## src/rtl/pipe_ctrl_unit.sv

```systemverilog
`default_nettype none
// ============================================================================
// Module      : pipe_ctrl_unit
// Description : Pipelined control unit for the WISC-S25 core. It decodes the
//               IF/ID instruction into a control bundle and carries that
//               bundle through the ID/EX, EX/MEM and MEM/WB registers. It
//               also detects load-use hazards, applies global memory stalls
//               and branch flushes, and drains the pipeline on HLT.
//
// Ports       : clk, rst_n        - clock, asynchronous active-low reset
//               id_instr          - instruction held in IF/ID
//               id_valid          - IF/ID holds a real instruction
//               mem_stall         - data memory busy, freeze everything
//               branch_taken      - branch in ID resolved taken
//               pc_hold           - PC must not update
//               if_id_hold        - IF/ID must not update
//               if_id_flush       - IF/ID loads a bubble
//               id_branch[_reg]   - ID op is B / BR
//               ex_alu_src        - EX uses the immediate
//               ex_imm_sel        - 00 imm4, 01 offset4, 10 imm8
//               mem_write         - MEM-stage SW
//               mem_enable        - MEM-stage LW/SW
//               mem_to_reg        - MEM-stage LW
//               wb_reg_write      - WB writes the register file
//               wb_pcs            - WB data is PC+2
//               wb_rd             - WB destination register
//               halted            - processor halted
//
// Revision    : 1.0 - initial release
// ============================================================================
module pipe_ctrl_unit #(
    parameter int INSTR_W    = 16,
    parameter int REG_ADDR_W = 4,
    parameter int HAZARD_EN  = 1
) (
    input  logic                  clk,
    input  logic                  rst_n,
    input  logic [INSTR_W-1:0]    id_instr,
    input  logic                  id_valid,
    input  logic                  mem_stall,
    input  logic                  branch_taken,
    output logic                  pc_hold,
    output logic                  if_id_hold,
    output logic                  if_id_flush,
    output logic                  id_branch,
    output logic                  id_branch_reg,
    output logic                  ex_alu_src,
    output logic [1:0]            ex_imm_sel,
    output logic                  mem_write,
    output logic                  mem_enable,
    output logic                  mem_to_reg,
    output logic                  wb_reg_write,
    output logic                  wb_pcs,
    output logic [REG_ADDR_W-1:0] wb_rd,
    output logic                  halted
);

    // ------------------------------------------------------------------------
    // Control bundle produced in ID and held in ID/EX
    // ------------------------------------------------------------------------
    typedef struct packed {
        logic                  regWrite;
        logic                  aluSrc;
        logic [1:0]            immSel;
        logic                  memWrite;
        logic                  memEnable;
        logic                  memToReg;
        logic                  pcs;
        logic                  isHalt;
        logic [REG_ADDR_W-1:0] rd;
    } ctrl_t;

    localparam ctrl_t c_BUBBLE = '0;

    typedef enum logic [1:0] {
        S_RUN    = 2'd0,
        S_DRAIN  = 2'd1,
        S_HALTED = 2'd2
    } state_t;

    // ------------------------------------------------------------------------
    // Instruction fields
    // ------------------------------------------------------------------------
    logic [3:0]            w_op;
    logic [REG_ADDR_W-1:0] w_rdFld;
    logic [REG_ADDR_W-1:0] w_rsFld;
    logic [REG_ADDR_W-1:0] w_rtFld;

    assign w_op    = id_instr[INSTR_W-1 -: 4];
    assign w_rdFld = id_instr[INSTR_W-5 -: REG_ADDR_W];
    assign w_rsFld = id_instr[2*REG_ADDR_W-1 -: REG_ADDR_W];
    assign w_rtFld = id_instr[REG_ADDR_W-1:0];

    // ------------------------------------------------------------------------
    // Pipeline state
    // ------------------------------------------------------------------------
    state_t                r_state;
    logic                  r_halted;

    ctrl_t                 r_exBundle;

    logic                  r_memRegWrite;
    logic                  r_memWrite;
    logic                  r_memEnable;
    logic                  r_memToReg;
    logic                  r_memPcs;
    logic                  r_memIsHalt;
    logic [REG_ADDR_W-1:0] r_memRd;

    logic                  r_wbRegWrite;
    logic                  r_wbPcs;
    logic [REG_ADDR_W-1:0] r_wbRd;

    // ------------------------------------------------------------------------
    // ID decode, gated by id_valid. Source usage flags are decoded alongside
    // so the hazard check only compares registers the ID op really reads.
    // ------------------------------------------------------------------------
    ctrl_t w_dec;
    logic  w_rsUsed;    // rs = [7:4]
    logic  w_rtLoUsed;  // rt = [3:0]
    logic  w_rtHiUsed;  // rt = [11:8] (SW data, LLB/LHB read-modify)

    always_comb begin
        w_dec      = c_BUBBLE;
        w_rsUsed   = 1'b0;
        w_rtLoUsed = 1'b0;
        w_rtHiUsed = 1'b0;
        if (id_valid) begin
            w_dec.regWrite  = ~w_op[3] | (w_op == 4'b1000) | (w_op == 4'b1010)
                            | (w_op == 4'b1011) | (w_op == 4'b1110);
            w_dec.aluSrc    = ((w_op[3:2] == 2'b01) & (w_op != 4'b0111))
                            | (w_op[3:1] == 3'b100) | (w_op[3:1] == 3'b101);
            if (w_op[3:1] == 3'b100) begin
                w_dec.immSel = 2'b01;
            end else if (w_op[3:1] == 3'b101) begin
                w_dec.immSel = 2'b10;
            end else begin
                w_dec.immSel = 2'b00;
            end
            w_dec.memWrite  = (w_op == 4'b1001);
            w_dec.memEnable = (w_op[3:1] == 3'b100);
            w_dec.memToReg  = (w_op == 4'b1000);
            w_dec.pcs       = (w_op == 4'b1110);
            w_dec.isHalt    = (w_op == 4'b1111);
            w_dec.rd        = w_rdFld;

            w_rsUsed   = ~w_op[3] | (w_op[3:1] == 3'b100) | (w_op == 4'b1101);
            w_rtLoUsed = (w_op[3:2] == 2'b00) | (w_op == 4'b0111);
            w_rtHiUsed = (w_op == 4'b1001) | (w_op[3:1] == 3'b101);
        end
    end

    assign id_branch     = id_valid & (w_op == 4'b1100);
    assign id_branch_reg = id_valid & (w_op == 4'b1101);

    // ------------------------------------------------------------------------
    // Load-use detection. When disabled, an external bypass resolves the
    // dependency and the pipeline never stalls for it.
    // ------------------------------------------------------------------------
    logic w_loadUse;

    generate
        if (HAZARD_EN != 0) begin : g_loadUseDetect
            logic w_rdMatch;
            assign w_rdMatch = (w_rsUsed   & (w_rsFld == r_exBundle.rd))
                             | (w_rtLoUsed & (w_rtFld == r_exBundle.rd))
                             | (w_rtHiUsed & (w_rdFld == r_exBundle.rd));
            // r0 is hard-wired zero, so a load into it creates no dependency
            assign w_loadUse = (r_state == S_RUN) & r_exBundle.memToReg
                             & (r_exBundle.rd != '0) & w_rdMatch;
        end else begin : g_loadUseOff
            assign w_loadUse = 1'b0;
        end
    endgenerate

    // ------------------------------------------------------------------------
    // Stall / flush / halt control
    // ------------------------------------------------------------------------
    logic  w_haltGo;
    ctrl_t w_exNext;

    // HLT leaves RUN only when it actually advances into ID/EX this cycle
    assign w_haltGo = (r_state == S_RUN) & w_dec.isHalt & ~mem_stall & ~w_loadUse;

    // Anything sitting in ID once HLT has moved on is younger than HLT and
    // must never reach the register file or memory, so it becomes a bubble.
    assign w_exNext = (w_loadUse || (r_state != S_RUN)) ? c_BUBBLE : w_dec;

    assign pc_hold    = mem_stall | w_loadUse | w_haltGo | (r_state != S_RUN);
    assign if_id_hold = mem_stall | w_loadUse | (r_state == S_HALTED);

    // A load-use stall outranks a taken branch; the branch sees ID again
    // next cycle and is flushed then.
    assign if_id_flush = ~mem_stall
                       & ((r_state == S_DRAIN)
                       | ((r_state == S_RUN) & ~w_loadUse & branch_taken & id_valid));

    // ------------------------------------------------------------------------
    // Stage registers: advance together unless memory is busy
    // ------------------------------------------------------------------------
    always_ff @(posedge clk or negedge rst_n) begin
        if (!rst_n) begin
            r_exBundle    <= c_BUBBLE;
            r_memRegWrite <= 1'b0;
            r_memWrite    <= 1'b0;
            r_memEnable   <= 1'b0;
            r_memToReg    <= 1'b0;
            r_memPcs      <= 1'b0;
            r_memIsHalt   <= 1'b0;
            r_memRd       <= '0;
            r_wbRegWrite  <= 1'b0;
            r_wbPcs       <= 1'b0;
            r_wbRd        <= '0;
        end else if (!mem_stall) begin
            r_exBundle    <= w_exNext;

            r_memRegWrite <= r_exBundle.regWrite;
            r_memWrite    <= r_exBundle.memWrite;
            r_memEnable   <= r_exBundle.memEnable;
            r_memToReg    <= r_exBundle.memToReg;
            r_memPcs      <= r_exBundle.pcs;
            r_memIsHalt   <= r_exBundle.isHalt;
            r_memRd       <= r_exBundle.rd;

            r_wbRegWrite  <= r_memRegWrite;
            r_wbPcs       <= r_memPcs;
            r_wbRd        <= r_memRd;
        end
    end

    // ------------------------------------------------------------------------
    // Halt FSM. The FSM enters HALTED on the same edge that moves the halt
    // marker from EX/MEM into MEM/WB, so WB needs no copy of the marker and
    // halted rises exactly when HLT would have reached write-back.
    // ------------------------------------------------------------------------
    always_ff @(posedge clk or negedge rst_n) begin
        if (!rst_n) begin
            r_state  <= S_RUN;
            r_halted <= 1'b0;
        end else begin
            case (r_state)
                S_RUN: begin
                    r_halted <= 1'b0;
                    if (w_haltGo) begin
                        r_state <= S_DRAIN;
                    end
                end
                S_DRAIN: begin
                    if (r_memIsHalt && !mem_stall) begin
                        r_state  <= S_HALTED;
                        r_halted <= 1'b1;
                    end
                end
                S_HALTED: begin
                    r_halted <= 1'b1;
                end
                default: begin
                    r_state  <= S_RUN;
                    r_halted <= 1'b0;
                end
            endcase
        end
    end

    // ------------------------------------------------------------------------
    // Per-stage outputs
    // ------------------------------------------------------------------------
    assign ex_alu_src   = r_exBundle.aluSrc;
    assign ex_imm_sel   = r_exBundle.immSel;
    assign mem_write    = r_memWrite;
    assign mem_enable   = r_memEnable;
    assign mem_to_reg   = r_memToReg;
    assign wb_reg_write = r_wbRegWrite;
    assign wb_pcs       = r_wbPcs;
    assign wb_rd        = r_wbRd;
    assign halted       = r_halted;

endmodule
`default_nettype wire

```

## config.mk

```make
export PLATFORM = asap7
export DESIGN_NAME = pipe_ctrl_unit
export DESIGN_NICKNAME = d
export VERILOG_FILES = /design/src/rtl/pipe_ctrl_unit.sv
export SDC_FILE = /design/constraint.sdc
export NUM_CORES = 1
export LEC_CHECK = 0
export BUFFER_PORTS_ARGS = -buffer_cell BUFx2_ASAP7_75t_R
export CAP_MARGIN = 20
export CELL_PAD_IN_SITES_DETAIL_PLACEMENT = 1
export CELL_PAD_IN_SITES_GLOBAL_PLACEMENT = 1
export CORE_MARGIN = 1
export CORE_UTILIZATION = 44
export CORNER = TC
export DETAILED_ROUTE_END_ITERATION = 7
export PLACE_DENSITY_LB_ADDON = 0.3
export SLEW_MARGIN = 5
export SYNTH_ARGS = -nofsm -noshare
export SYNTH_HDL_FRONTEND = slang
export SYNTH_SLANG_ARGS = --single-unit
```

## constraint.sdc

```tcl
# times in ps, capacitances in fF
create_clock -name clk -period 365 [get_ports clk]
set_clock_uncertainty 15 [all_clocks]
set_input_delay 18.25 -clock clk [delete_from_list [all_inputs] [get_ports clk]]
set_output_delay 18.25 -clock clk [all_outputs]
set_load 1 [all_outputs]
```

==> results of run 1 <==
==> how the worst max path moves through the flow <==
stage / to / slack [ps] / depth (start not counted)
after CTS: if_id_flush / 0.6 / 6
after detailed placement: if_id_flush / 56 / 6
after floorplan: if_id_flush / 77 / 6
after global placement: if_id_flush / 59 / 6
after global routing: if_id_flush / -4 / 6
final: if_id_flush / 6 / 6
==> per-layer routing <==
| layer | share of wire (%) | wire length (um) | track usage (%) | up-vias |
|---|---|---|---|---|
| M3 | 47 | 230 | 13.4 | 82 |
| M4 | 8.8 | 43 | 3.31 | 17 |
| M6 | 0 | 0 | 0 | 0 |
| M7 | 0 | 0 | 0 | - |
| M2 | 41 | 201 | 15.4 | 989 |
| M5 | 2.7 | 13 | 2.21 | 0 |
| M1 | - | - | - | 715 |
==> synthesized netlist by cell type (2+ instances only) <==
library cell and n:
AND2x2 6, AND3x1 4, AND4x1 3, AND5x1 2, AO21x1 4, AO22x2 2
AO32x1 11, BUFx2 8, BUFx3 3, DFFASRHQNx1 31, INVx1 29, NAND2x1 20
NOR2x1 6, OA21x2 17, OR4x1 6, XNOR2x2 9
==> final cells by class <==
class | count | area (um^2) | area share, %
clock buffers | 7 | 0.744 | 2.31
multi-input cells | 99 | 10.6 | 32.9
well taps | 54 | 1.57 | 4.89
tie cells | 31 | 1.36 | 4.21
inverters | 29 | 1.27 | 3.94
clock inverters | 1 | 0.0729 | 0.226
flip-flops and latches | 31 | 11.8 | 36.5
repair buffers | 65 | 4.86 | 15.1
==> per-stage QoR <==
step / setup slack, ps / instances
6_report: 5.94 / 317
5_1_grt: -4.14 / 317
4_1_cts: 0.604 / 313
3_5_place_dp: 56.2 / 284
3_3_place_gp: 59.5 / 284
2_1_floorplan: 77.2 / 202
==> what timing repair did <==
item | in CTS | in global routing
setup endpoints to repair | 1 | 1
hold buffers | 19 | 1
resized for setup | 0 | 1
setup buffers | 2 | 3
hold endpoints to repair | 45 | 1
pin swaps | 1 | 14
==> power groups by stage <==
stage	sequential [mW]	combinational [mW]	clock (mW)
global placement	0.102	0.0750	0
finish	0.0997	0.0840	0.0713
CTS	0.0997	0.0820	0.0719
detailed placement	0.102	0.0756	0
floorplan	0.101	0.0584	0
global route	0.100	0.0887	0.0753
==> worst max-delay path, delay by kind of cell, from the launching register on <==
family	cells	cell delay, ps
buffers and inverters	1	18
xor gates and xnor gates	1	42
and+or+nand+nor	1	37
AOI/OAI and AO/OA	3	95
DFF	1	80
==> layout by cell type, fill, tap and decap left out, types with 3 or more instances in the layout <==
cell	synthesis	routed
AND2x2	6	6
AND3x1	4	4
AND4x1	3	3
AO21x1	4	4
AO32x1	11	11
BUFx2	8	62
BUFx3	3	8
DFFASRHQNx1	31	31
INVx1	29	29
NAND2x1	20	20
NOR2x1	6	6
OA21x2	17	17
OR4x1	6	6
TIEHIx1	1	31
XNOR2x2	9	9
==> kinds of logic after synthesis <==
family	synth area share, %
buffers and inverters	9.17
AO/OA/AOI/OAI	16.8
adder cells (fa/ha/maj)	0.532
XOR/XNOR	7.21
flip-flops	47.7
other	0.177
AND/OR/NAND/NOR	18.5
==> impl_metrics.yaml, run 1 <==
worst_setup_path:
  rr_startpoint: "r_exBundle[1]"
  cp.arrival_ps: 326
  cp-start-kind: "flip-flop"
  cp.required_ps: 332
  path_cells: "XNOR2x2 -> OR4x1 -> OA22x2 -> AO21x2 -> AO32x1 -> BUFx3"
  max_stage_delay_ps: 80
  cp-startpoint: "r_exBundle[1]"
  timing.rr.end: "r_exBundle[0]"
  ff2ff_setup_slack_ps: 53
  crit_type: "reg2out"
  rr_worst_depth: 7
  critPathCaptureType: "output pin"
  cp_max_fo: 8
  cp_slowest_cell: "DFFASRHQNx1"
drt:
  vias: 1803
  final_antenna_net_count: 0
  totalWireLength_um: 489
  drc: 0
  dr.pass1.iters: 2
  viasPerCell: 5.69
  drtIter0Drc: 53
  wl_per_cell_um: 1.54
global_route:
  grt_pass1_wl_um: 795
  grt_max_degree: 32
  grt_pass1_vias: 1749
  grt_usage_pct: 6.99
  gr-total-overflow: 0
finish:
  largest_register_ffs: 9
  fin_nets: 283
  antenna_cells: 0
  top_register: "r_exBundle"
  fillers: 438
  drive_gt1_share_pct: 42.2
  area_growth_pct: 30.7
  design_area_um2: 32.2
  fin_util_pct: 59.3
yosys:
  synthFlopType: "DFFASRHQNx1"
  synth_top_cell_by_area: "DFFASRHQNx1"
  avgSynthCellArea_um2: 0.143
  syn_area_um2: 24.7
  async_flop_share_pct: 100
  synth.distinct_cells: 27
  ys_ff_latch: 31
  synthCells: 172
  seq_area_frac_synth_pct: 47.7
  synth_top_cell_area_share_pct: 47.7
  ys_warn_count: 1
  synth_area_leaders: "DFFASRHQNx1 (48%), NAND2x1 (7.1%), OA21x2 (7.0%), XNOR2x2 (5.9%), AO32x1 (5.2%)"
clock_tree:
  cts_tree: "done"
  path_clk_slew_ps: 32
  clockBufferDepth: 2
  clock-sinks: 31
  cts_root_buffer: "BUFx2"
  insertion_delay_ps: 51
  cts_inserted_buffers: 5
  htree_levels: 2
power:
  leakage_nw: 21.2
  seqPwrFrac_pct: 39.1
  swShare_pct: 32.6
  fin_total_pwr_uw: 255
  p_int_uw: 172
  p_clk_share_pct: 28.0
  power.density_nw_per_um2: 7920
  switching_power_uw: 83.1
  ir_drop_mv: 1.90
  power_frac_comb_pct: 32.9
sta:
  hold_viol: 0
  max_clock_freq_mhz: 2790
  finalCriticalPeriod_ps: 359
  finalSetupViolCount: 0
  max_slew_margin_pct: 57.4
  fin_crit_sh_pct: 98.4
  rsz0062_at_grt: "true"
  hold_slack_ps: 1.44
  worst_pin_slew_ps: 136
  tns_ps: 0
  drv_slew: 0
placement:
  hpwl_um: 352
  place_area_um2: 29.5
  io_buffers: 38
  gp_congestion: 0.505
floorplanning:
  rows: 27
  initial_core_util_pct: 45.4
  die_area_um2: 90.0
  dieWidth_um: 9.49
  pin_count: 39
  core_um2: 54.3
  die_h_um: 9.49
flow_run:
  maxCapViolations: 0
status:
  status: "completed"
min_path:
  holdCritPathClass: "in2async"
(Power assumes the default switching activity.)
==> run 2: changes to the inputs <==
--- a/config.mk
+++ b/config.mk
@@ -5,6 +5,7 @@
 export SDC_FILE = /design/constraint.sdc
 export NUM_CORES = 1
 export LEC_CHECK = 0
+export ABC_AREA = 1
 export BUFFER_PORTS_ARGS = -buffer_cell BUFx2_ASAP7_75t_R
 export CAP_MARGIN = 20
 export CELL_PAD_IN_SITES_DETAIL_PLACEMENT = 1
==> run 2 against run 1 <==
- the run now ends with hold timing unresolved
- combinational power increased by 10%
- power down 2.0%
- via count grew 0.67%
- register-to-register slack lost 3 ps
- first-iteration DRC count fell by 7.5%
- worst setup slack improved by 6.6 ps
- design area rose by 5.5%
- global-route usage hardly changed
- sequential power shrank 10%
- synthesized area is 7.0% higher
- clock power is 4.9% lower
==> impl_metrics.yaml, run 2 <==
yosys:
  synthCells: 185
  async_flop_share_pct: 100
  synthTopCellsByCount: "DFFASRHQNx1 (31), INVx1 (29), NOR2x1 (26), AO21x1 (16)"
  ys_ff_latch: 31
  avgSynthCellArea_um2: 0.143
  synth_top_cell_by_area: "DFFASRHQNx1"
  synth_top_cell_area_share_pct: 44.6
  yosysMostFrequentCell: "DFFASRHQNx1"
  synth.distinct_cells: 25
  synthFlopType: "DFFASRHQNx1"
  ys_warn_count: 1
  syn_area_um2: 26.4
  seq_area_frac_synth_pct: 44.6
  synth_area_leaders: "DFFASRHQNx1 (45%), NOR2x1 (8.6%), AO21x1 (5.3%), OAI22x1 (5.0%), XNOR2x2 (4.9%)"
worst_setup_path:
  cp_num_buf_inv: 3
  crit_cells: 9
  crit_family: "simple AND/OR/NAND/NOR gates"
  cp.required_ps: 332
  rr_worst_depth: 10
  max_stage_delay_ps: 65
  cp_slowest_cell: "DFFASRHQNx1"
  cp-start-kind: "flip-flop"
  crit_type: "reg2out"
  crit_top_cell: "NAND3x1"
  cp_max_fo: 6
  path_cells: "BUFx6f -> XNOR2x2 -> NOR2x1 -> NAND3x1 -> NAND3x1 -> AOI21x1 -> INVx2 -> OR3x1 -> BUFx3"
  cp.arrival_ps: 319
  critPathCaptureType: "output pin"
drt:
  wl_per_cell_um: 1.53
  totalWireLength_um: 508
  final_antenna_net_count: 0
  drc: 0
  drtIter0Drc: 49
  viasPerCell: 5.45
  dr.pass1.iters: 2
  vias: 1815
clock_tree:
  insertion_delay_ps: 50
  cts_root_buffer: "BUFx2"
  path_clk_slew_ps: 29
  cts_inserted_buffers: 5
  clock-sinks: 31
  htree_levels: 2
  cts_tree: "done"
  clockBufferDepth: 2
sta:
  drv_slew: 0
  hold_slack_ps: -2.95
  finalCriticalPeriod_ps: 352
  fin_crit_sh_pct: 96.6
  max_slew_margin_pct: 54.6
  setup_slack_ps: 12.5
  rsz0062_at_grt: "true"
  max_clock_freq_mhz: 2840
  hold_viol: 3
  finalSetupViolCount: 0
  worst_pin_slew_ps: 145
finish:
  fillers: 447
  drive_gt1_share_pct: 33.2
  final_cells: 333
  fin_nets: 298
  design_area_um2: 34.0
  largest_register_ffs: 9
  area_growth_pct: 28.9
  antenna_cells: 0
  fin_util_pct: 58.7
  final_common_cell: "BUFx2"
  final_cell_mix: "BUFx2 (62), DFFASRHQNx1 (31), TIEHIx1 (31), INVx1 (29), NOR2x1 (26)"
  top_register: "r_exBundle"
status:
  failed_checks: "hold timing"
  status: "finished, violations left"
placement:
  hpwl_um: 357
  dp.cells: 297
  io_buffers: 38
  gp_congestion: 0.518
  pre_cts_ws_ps: 43.1
  place_area_um2: 30.9
global_route:
  gr-total-overflow: 0
  grt_pass1_wl_um: 851
  grt_pass1_vias: 1824
  grt_usage_pct: 7.00
  grt_max_degree: 32
power:
  ir_drop_mv: 1.77
  power.density_nw_per_um2: 7350
  leakage_nw: 22.6
  fin_total_pwr_uw: 250
flow_run:
  maxCapViolations: 0
min_path:
  holdCritPathClass: "in2async"
floorplanning:
  die_h_um: 9.74
  rows: 28
  pin_count: 39
  dieWidth_um: 9.74
  initial_core_util_pct: 45.5
  die_area_um2: 94.9
  core_um2: 58.0
-- run 2: cell count changes in the layout (fill, tap and decap cells not counted), moves of 3 or more --
cell | before | now
NOR2x1 | 6 | 26
OA21x2 | 17 | 0
AO21x1 | 4 | 16
NAND2x1 | 20 | 9
AO32x1 | 11 | 1
OAI22x1 | 0 | 9
OR4x1 | 6 | 0
AOI21x1 | 1 | 6
NAND3x1 | 1 | 6
BUFx3 | 8 | 11
OAI21x1 | 1 | 4
OR3x1 | 1 | 4
XNOR2x1 | 1 | 4
-- run 2: what timing repair did --
action	in CTS	in global routing
hold buffers	20	0
gates cloned	0	0
pin swaps	1	1
setup buffers	6	3
endpoints found under the hold margin	41	0
resized for setup	0	1
endpoints found under the setup margin	2	1
-- run 2: final cells by class --
type / count / area (um^2) / share of cell area (%)
tap: 56 / 1.63 / 4.80
tie: 31 / 1.36 / 3.99
inverter: 30 / 1.33 / 3.90
timing repair buffer: 69 / 5.26 / 15.5
clock buffer: 7 / 0.744 / 2.19
sequential: 31 / 11.8 / 34.6
multi-input combinational: 109 / 11.9 / 35.1
-- run 2: cells by family (layout without fill, tap and decap cells) --
family | Yosys count | in the layout | share of synthesized area (%)
and+or+nand+nor | 59 | 59 | 21.5
other | 1 | 31 | 0.166
DFF | 31 | 31 | 44.6
xor gates and xnor gates | 12 | 12 | 7.52
AOI/OAI and AO/OA | 38 | 38 | 16.2
buffers and inverters | 44 | 106 | 10.1
-- run 2: report_power, final --
part	total [mW]	internal (mW)	switching, mW
sequential	0.0895	0.0818	0.00766
clock	0.0678	0.0345	0.0333
combinational	0.0926	0.0442	0.0484
-- run 2: worst min-delay path, delay by kind of cell --
kind	cells	cell delay, ps
buffers and inverters	3	86
-- run 2: routing by layer --
layer	routed length (um)	global-route usage (%)	share of wire, %	up-vias
M7	0	0	0	-
M6	0	0	0	0
M5	20	2.77	3.9	0
M4	37	2.95	7.3	26
M3	260	14.2	51	80
M2	189	14.2	37	982
M1	-	-	-	727
-- run 2: final timing paths --
kind,from,slack (ps),endpoint
setup / recovery,r_exBundle[1],13,pc_hold
hold / removal,rst_n,-3,r_exBundle[2]
setup reg to reg,r_exBundle[1],50,r_exBundle[8]
hold reg to reg,r_exBundle[12],41,r_memRegWrite
max in group asynchronous,rst_n,298,r_exBundle[5]
min in group clk,id_instr[13],6,r_exBundle[6]
-- run 2: stage by stage --
step,setup TNS (ps),hold WS [ps]
final,0,-2.95
after global routing,-1.46,2.42
after CTS,0,1.56
after detailed placement,0,30.8
after global placement,0,31.3
after floorplan,0,-17.9
